`config.mk`:
```
export PLATFORM = asap7
export DESIGN_NAME = mu0_param
export DESIGN_NICKNAME = d
export VERILOG_FILES = /design/src/rtl/mu0_param_pkg.sv /design/src/rtl/mu0_param_alu.sv /design/src/rtl/mu0_param.sv
export SDC_FILE = /design/constraint.sdc
export NUM_CORES = 1
export LEC_CHECK = 0
export ABC_AREA = 1
export BUFFER_PORTS_ARGS = -buffer_cell BUFx2_ASAP7_75t_R
export CORE_MARGIN = 2
export CORE_UTILIZATION = 35
export CORNER = BC
export DETAILED_ROUTE_END_ITERATION = 10
export HOLD_SLACK_MARGIN = 2.0
export PLACE_DENSITY = 0.65
export SLEW_MARGIN = 20
export SYNTH_ARGS = -nofsm -noshare
export SYNTH_HDL_FRONTEND = slang
export SYNTH_SLANG_ARGS = --single-unit
```
`constraint.sdc`:
```
# times in ps, capacitances in fF
create_clock -name Clk -period 327 [get_ports Clk]
set_input_delay 16.35 -clock Clk [delete_from_list [all_inputs] [get_ports Clk]]
set_output_delay 16.35 -clock Clk [all_outputs]
set_load 5 [all_outputs]
```
`src/rtl/mu0_param_pkg.sv`:
```
// Shared definitions for the parametrised MU0 core: opcodes, FSM states and ALU
// operation selects, plus small decode helpers used by the top level.
package mu0_param_pkg;

    localparam logic [3:0] OP_LDA = 4'h0;
    localparam logic [3:0] OP_STA = 4'h1;
    localparam logic [3:0] OP_ADD = 4'h2;
    localparam logic [3:0] OP_SUB = 4'h3;
    localparam logic [3:0] OP_JMP = 4'h4;
    localparam logic [3:0] OP_JGE = 4'h5;
    localparam logic [3:0] OP_JNE = 4'h6;
    localparam logic [3:0] OP_STP = 4'h7;
    localparam logic [3:0] OP_AND = 4'h8;
    localparam logic [3:0] OP_OR  = 4'h9;
    localparam logic [3:0] OP_LDI = 4'hA;
    localparam logic [3:0] OP_SHL = 4'hB;

    typedef enum logic [1:0] {
        FETCH = 2'd0,
        EXEC  = 2'd1,
        HALT  = 2'd2
    } state_t;

    typedef enum logic [2:0] {
        ALU_PASS = 3'd0,
        ALU_ADD  = 3'd1,
        ALU_SUB  = 3'd2,
        ALU_AND  = 3'd3,
        ALU_OR   = 3'd4,
        ALU_SHL  = 3'd5,
        ALU_IMM  = 3'd6
    } alu_op_t;

    function automatic logic is_mem_op(input logic [3:0] op);
        return (op == OP_LDA) || (op == OP_STA) || (op == OP_ADD) ||
               (op == OP_SUB) || (op == OP_AND) || (op == OP_OR);
    endfunction

    function automatic alu_op_t alu_op_for(input logic [3:0] op);
        case (op)
            OP_ADD:  return ALU_ADD;
            OP_SUB:  return ALU_SUB;
            OP_AND:  return ALU_AND;
            OP_OR:   return ALU_OR;
            OP_SHL:  return ALU_SHL;
            OP_LDI:  return ALU_IMM;
            default: return ALU_PASS;
        endcase
    endfunction

endpackage

```
`src/rtl/mu0_param_alu.sv`:
```
// Combinational accumulator ALU. Arithmetic wraps at DATA_W bits; there is no
// carry out because the core keeps no carry or overflow flag.
module mu0_param_alu
    import mu0_param_pkg::*;
#(
    parameter int DATA_W = 16
) (
    input  logic [DATA_W-1:0] A,
    input  logic [DATA_W-1:0] B,
    input  alu_op_t           op,
    output logic [DATA_W-1:0] result
);

    always_comb begin
        result = B;
        case (op)
            ALU_PASS: result = B;
            ALU_ADD:  result = A + B;
            ALU_SUB:  result = A - B;
            ALU_AND:  result = A & B;
            ALU_OR:   result = A | B;
            ALU_SHL:  result = {A[DATA_W-2:0], 1'b0};
            // B carries the instruction word; keep only the address field
            ALU_IMM:  result = {4'b0000, B[DATA_W-5:0]};
            default:  result = B;
        endcase
    end

endmodule

```
`src/rtl/mu0_param.sv`:
```
// Parametrised MU0 core: single accumulator, fetch/execute FSM, one unified
// memory port with a Mem_ready wait-state handshake. All outputs are Moore.
//
// state | meaning
// FETCH | Rd at PC; on Mem_ready latch IR, bump PC
// EXEC  | memory op waits for Mem_ready; others finish in one cycle
// HALT  | idle with Halted=1 until reset
module mu0_param
    import mu0_param_pkg::*;
#(
    parameter int                DATA_W       = 16,
    parameter logic [DATA_W-5:0] RESET_VECTOR = '0
) (
    input  logic              Clk,
    input  logic              Reset,
    input  logic [DATA_W-1:0] Data_in,
    input  logic              Mem_ready,
    output logic              Rd,
    output logic              Wr,
    output logic [DATA_W-5:0] Addr,
    output logic [DATA_W-1:0] Data_out,
    output logic              Halted
);

    localparam int ADDR_W = DATA_W - 4;

    if (DATA_W < 8 || DATA_W > 32) begin : g_bad_width
        $error("mu0_param: DATA_W must be within 8..32");
    end

    state_t              state_q, state_d;
    logic [ADDR_W-1:0]   pc_q, pc_d;
    logic [DATA_W-1:0]   ir_q, ir_d;
    logic [DATA_W-1:0]   acc_q, acc_d;

    logic [3:0]          opcode;
    logic [ADDR_W-1:0]   operand;
    logic [DATA_W-1:0]   alu_b;
    logic [DATA_W-1:0]   alu_result;

    assign opcode  = ir_q[DATA_W-1:DATA_W-4];
    assign operand = ir_q[ADDR_W-1:0];
    // LDI takes its operand from IR; every other ALU user reads memory
    assign alu_b   = (opcode == OP_LDI) ? ir_q : Data_in;

    mu0_param_alu #(
        .DATA_W (DATA_W)
    ) u_alu (
        .A      (acc_q),
        .B      (alu_b),
        .op     (alu_op_for(opcode)),
        .result (alu_result)
    );

    always_ff @(posedge Clk) begin
        if (!Reset) begin
            state_q <= FETCH;
            pc_q    <= RESET_VECTOR;
            ir_q    <= '0;
            acc_q   <= '0;
        end else begin
            state_q <= state_d;
            pc_q    <= pc_d;
            ir_q    <= ir_d;
            acc_q   <= acc_d;
        end
    end

    always_comb begin
        state_d  = state_q;
        pc_d     = pc_q;
        ir_d     = ir_q;
        acc_d    = acc_q;
        Rd       = 1'b0;
        Wr       = 1'b0;
        Addr     = pc_q;
        Halted   = 1'b0;
        Data_out = acc_q;

        case (state_q)
            FETCH: begin
                Rd = 1'b1;
                if (Mem_ready) begin
                    ir_d    = Data_in;
                    pc_d    = pc_q + ADDR_W'(1);
                    state_d = EXEC;
                end
            end

            EXEC: begin
                Addr = operand;
                if (is_mem_op(opcode)) begin
                    Rd = (opcode != OP_STA);
                    Wr = (opcode == OP_STA);
                    if (Mem_ready) begin
                        if (opcode != OP_STA) begin
                            acc_d = alu_result;
                        end
                        state_d = FETCH;
                    end
                end else begin
                    state_d = FETCH;
                    case (opcode)
                        OP_JMP: pc_d = operand;
                        OP_JGE: if (!acc_q[DATA_W-1]) pc_d = operand;
                        OP_JNE: if (acc_q != '0) pc_d = operand;
                        OP_STP: state_d = HALT;
                        OP_LDI: acc_d = alu_result;
                        OP_SHL: acc_d = alu_result;
                        default: ;
                    endcase
                end
            end

            HALT: begin
                Halted = 1'b1;
            end

            default: begin
                state_d = FETCH;
            end
        endcase
    end

endmodule

```
=== Word-level counts from Yosys, hierarchy flattened ===
Index checks and enable logic that the tools add are counted.

* $add $sub $neg: 3
* Eq/ne operators: 28
* Multiplexer cells: 24
* Bitwise logic cells: 3
* Reduce and logical (&&, ||, !) cells: 15

{| class="wikitable"
|+ Operators with widths
! cell !! count
|-
| one-hot mux 16 bit (6 select lines) || 1
|-
| 2-to-1 mux 16 bit || 5
|-
| 2-to-1 mux 12 bit || 5
|-
| one-hot mux 12 bit (3 select lines) || 1
|-
| one-hot mux 12 bit (2 select lines) || 1
|-
| one-hot mux 3 bit (6 select lines) || 1
|-
| adder 16 bit || 1
|-
| AND 16 bit || 1
|-
| == test 4 x 3 -> 1 bit, second input constant || 4
|-
| == test 4 bit, second input constant || 4
|-
| OR 16 bit || 1
|-
| nonzero test 16 bit || 1
|-
| subtractor 16 bit || 1
|-
| adder 12 x 1 -> 12 bit, second input constant || 1
|-
| == test 3 bit, second input constant || 3
|-
| inequality test 3 bit, second input constant || 3
|-
| == test 4 x 2 -> 1 bit, second input constant || 2
|-
| 2-to-1 mux 2 bit || 4
|-
| == test 3 x 2 -> 1 bit, second input constant || 2
|-
| inequality test 2 bit, second input constant || 3
|-
| one-hot mux 2 bit (3 select lines) || 1
|-
| AND reduction 6 bit || 1
|-
| logical OR 1 bit || 5
|-
| == test 4 x 1 -> 1 bit, second input constant || 1
|-
| other kinds (16) || 20
|}

* Flip-flop bits (word level): 46
* Bits of input ports: 19
* Output and inout bits: 31

=== Depth between registers and ports, before layout ===
* Word-level depth: 8
* Gate-level depth with buffers: 22

=== By module ===
Synthesis repeated with hierarchy kept, for this count alone.

* Cell total of the unflattened synthesis: 779
* Area total of the unflattened synthesis: 84.112 sq um

{| class="wikitable"
|+ By module, submodules not included
! module !! instances !! cells an instance !! area each (sq um) !! seq. area each (sq um)
|-
| mu0_param || 1 || 375 || 44.236 || 13.414
|-
| mu0_param_alu || 1 || 404 || 39.876 || 0.000
|}

=== Worst setup path after synthesis ===
No wires, ideal clock.

* Path kind: flip-flop to flip-flop
* Start point: reg ir_q[12]
* End point: reg acc_q[11], in the netlist Data_out[11]
* Setup time: 15.4 ps
* Arrival: 362.3 ps
* Slack: -50.7 ps
* Stages on the path, launching flop included: 18
* Buffers on the path: 2
* Period minus slack after synthesis: 377.7 ps
* Path through: DFFHQNx1 BUFx2 NOR2x1 AND3x1 BUFx2 NOR2x1 XOR2x2 FAx1 MAJx2 AND2x2 OAI21x1 NOR2x1 NOR2x1 NOR2x1 NOR2x1 OAI21x1 AO21x1 AOI21x1

* Word-level cells in the longest chain between the ends: 8

{| class="wikitable"
|+ RTL lines
! item !! RTL line !! source
|-
| start, declared || mu0_param.sv:33 || <nowiki>logic [DATA_W-1:0] ir_q, ir_d;</nowiki>
|-
| start signal, assigned || mu0_param.sv:64 || <nowiki>ir_q <= ir_d;</nowiki>
|-
| branches (longest 8 deep; another with subtractor 16 bit) || n/a ||
|-
| end signal, assigned || mu0_param.sv:60 || <nowiki>acc_q <= '0;</nowiki>
|-
| end signal, assigned || mu0_param.sv:65 || <nowiki>acc_q <= acc_d;</nowiki>
|-
| end, declared || mu0_param.sv:34 || <nowiki>logic [DATA_W-1:0] acc_q, acc_d;</nowiki>
|}

Several ways; the timed one is not identified. The select of a mux whose other input is x is not followed.
A chain may end at the register's enable or synchronous reset.

=== Final worst setup path ===
* Start point: reg ir_q[15]
* End point: reg acc_q[11], in the netlist Data_out[11]

Same word-level chain as after synthesis.

==> qor.yml <==
grt_util_m4_pct: 1.70
drt_wl_total_mm: 2.12
clk_latency_ps: 47
clk_pin_slew_ps: 24
avgRoutedWirePerCell_um: 2.06
vias: 7032
route.detailed.drc: 0
worstSetupPathDepth: 17
worstRegToRegCells: 17
avgSynthCellArea_um2: 0.109
num-nets-final: 938
regArea_um2: 13.4
area_delta_synth_final_pct: 29.6
synth_cells: 712
root_buffer: "BUFx4"
max_slew.worst_pin.slew_ps: 132
worst_ep_arrival_time_ps: 390
grt_max_degree: 31
power.leakage_uw: 0.0677
grt_pass1_wl_mm: 3.29
worstSetupPathType: "reg2reg"
fp.dieArea_um2: 356
ios: 50
worst-path-buf-inv: 2
io_buffers: 49
start_util_pct: 35.9
cp_common_cell: "NOR2x1"
cp_data_required_time_ps: 367
htree_levels: 2
fin_util_pct: 46.6
diodes: 0
path_cells: "INVx2 -> NAND2x2 -> NOR3x1 -> NOR2x2 -> BUFx6f -> NAND3x2 -> NOR2x2 -> AOI21x1 -> XOR2x1 -> XOR2x1 -> NOR2x1 -> NAND2x1 -> NOR2x1 -> NOR2x1 -> OAI21x1 -> AO21x1 -> AOI21x1"
setup_viol: 8
yosysSeqAreaShare_pct: 17.3
path_max_fanout: 5
drtPass1Iterations: 4
post-route-min-period_ps: 350
critPathTopFamily: "simple AND/OR/NAND/NOR gates"
core_area_um2: 216
worstReg2RegEnd: "Data_out[11]$_SDFFE_PN0P_"
cp-endpoint: "Data_out[11]$_SDFFE_PN0P_"
synth_fp_nets: 732
cp-end-kind: "flip-flop"
holdWs_ps: 4.80
status: "finished, violations left"
track_usage_pct: 7.02
multi_input_area_um2: 58.1
critPathLaunch: "ir_q[15]$_SDFFE_PN0P_"
finalCritPeriodShare_pct: 107
drt_iter0_drc: 125
rows: 54
r2r_slack_ps: -23
ir_worst_vdd_uv: 2850
yosys.area_share.adder_pct: 0.602
grt_use_m3_pct: 14.9
die_h_um: 18.9
final_cell_mix: "BUFx3, INVx1, AO21x1, BUFx2, NOR2x1"
clock.fmax_mhz: 2860
synth_comb_area_leader: "compound AO/OA/AOI/OAI gates"
grt_pass1_vias: 6417
fillers: 1129
overflow: 0
ant_nets: 0
failed_checks: "negative setup slack"
drv_slew: 0
critPathLaunchType: "flip-flop"
grtUsagem2_pct: 16.1
fin_skew_ps: 3.55
ys_ff_latch: 46
viasPerCell: 6.85
cts_tree: "built"
synth-simple-area-share_pct: 28.3
r2r_start: "ir_q[15]$_SDFFE_PN0P_"
rsz0062_at_grt: "yes"
hp-class: "in2reg"
synth_compound_area_share_pct: 40.2
dp_hpwl_mm: 1.69
grt.busiest_layer: "M2"
numCtsBuffers: 5
die_w_um: 18.9
syn-cell-area_um2: 77.5
clock-sinks: 46
hold_viol: 0
synth_xor_area_share_pct: 4.59
fin_ws_ps: -23.3
synth_cell_types: 39
drive_above_1_share_pct: 42.1
maxCapViolCount: 0
synth_warnings: 1
layout_commonest_cell: "BUFx3"
gp_congestion: 0.583
maxSlewHeadroom_pct: 58.7
p_per_area_nw_per_um2: 9180
slowest_delay_ps: 54
cp_slowest_cell: "DFFHQNx2"
cts.path.max_buffers: 2
layout make-up:
type / instances / share of cell area, %
Sequential cell: 46 / 13.4
Inverter: 103 / 4.69
Timing Repair Buffer: 226 / 19.3
Tap cell: 108 / 3.14
Multi-Input combinational cell: 536 / 57.8
Clock inverter: 1 / 0.319
Clock buffer: 7 / 1.38
flip-flops by register name, summed over array words and instances (netlist names):
signal and cells:
state_q 2, pc_q 12, Data_out 16, ir_q 16
cell families (layout without fill, tap and decap cells):
kind of cell	count (synthesis)	after routing
AND/OR/NAND/NOR	223	224
buffers and inverters	131	337
flip-flops	46	46
adder cells (fa/ha/maj)	3	3
AO/OA/AOI/OAI	287	287
XOR/XNOR	22	22
per-stage QoR:
| step | total power [uW] | setup slack, ps | std cells | setup TNS [ps] | instance area [um^2] |
|---|---|---|---|---|---|
| floorplan | 575 | -36.3 | 712 | -212 | 77.7 |
| global placement | 680 | -27.0 | 958 | -176 | 92.5 |
| detailed placement | 681 | -31.0 | 958 | -205 | 92.5 |
| CTS | 912 | -20.1 | 1016 | -132 | 98.5 |
| global route | 948 | -37.7 | 1027 | -290 | 100 |
| finish | 922 | -23.3 | 1027 | -157 | 100 |
power breakdown:
part | internal (uW) | leakage (uW) | total [uW] | switching, uW
Sequential | 233 | 0.00754 | 254 | 20.8
Combinational | 209 | 0.0587 | 454 | 245
Clock | 121 | 0.00139 | 213 | 92.0
Total | 564 | 0.0677 | 922 | 358
worst min-delay path by stage:
stage | from | endpoint | slack [ps] | cells past startpoint
after floorplan | Data_in[14] | ir_q[14]$_SDFFE_PN0P_ | 22 | 1
after global placement | Data_in[2] | ir_q[2]$_SDFFE_PN0P_ | 35 | 2
after detailed placement | Data_in[2] | ir_q[2]$_SDFFE_PN0P_ | 35 | 2
after CTS | Data_in[10] | ir_q[10]$_SDFFE_PN0P_ | 3 | 3
after global routing | Data_in[10] | ir_q[10]$_SDFFE_PN0P_ | 3 | 3
final | Data_in[10] | ir_q[10]$_SDFFE_PN0P_ | 5 | 3
cell usage after synthesis (all sizes together):
cell	count	area, um^2
AND2	12	1.05
AND3	20	1.75
AND4	2	0.204
AND5	2	0.233
AO21	81	7.09
AO221	6	0.875
AO32	5	0.583
AOI21	55	6.42
AOI211	5	0.875
AOI221	5	1.02
BUF	28	2.32
DFFHQN	46	13.4
FA	1	0.204
INV	103	4.65
MAJ	2	0.262
NAND2	67	6.21
NAND3	11	1.76
NOR2	90	8.40
NOR3	7	1.12
OA21	62	6.33
OA211	13	1.52
OA22	1	0.146
OAI21	53	6.18
OAI22	1	0.146
OR2	4	0.350
OR3	1	0.0875
OR4	4	0.408
OR5	3	0.350
XNOR2	2	0.321
XOR2	20	3.24
repair_timing:
| item | 4_1_cts | 5_1_grt |
|---|---|---|
| hold buffers | 32 | 0 |
| gates resized for setup | 8 | 12 |
| setup buffers | 17 | 11 |
| endpoints found under the hold margin | 20 | 0 |
| pin swaps | 41 | 34 |
| setup endpoints to repair | 10 | 11 |
| gates cloned | 1 | 0 |
worst register-to-register path: stages (launching register included):
cell,delay (ps)
DFFHQNx2,54
INVx2,18
NAND2x2,14
NOR3x1,18
NOR2x2,17
BUFx6f,16
NAND3x2,16
NOR2x2,20
AOI21x1,19
XOR2x1,28
XOR2x1,27
NOR2x1,18
NAND2x1,15
NOR2x1,15
NOR2x1,13
OAI21x1,7
AO21x1,19
AOI21x1,8
metal layers:
layer  wire length [um]  up-vias
M6                    0        0
M7                    0        -
M3                 1070      356
M1                    -     2817
M2                  818     3827
M5                   31        0
M4                  200       32
Note: power is estimated with default switching activity, not from simulation.
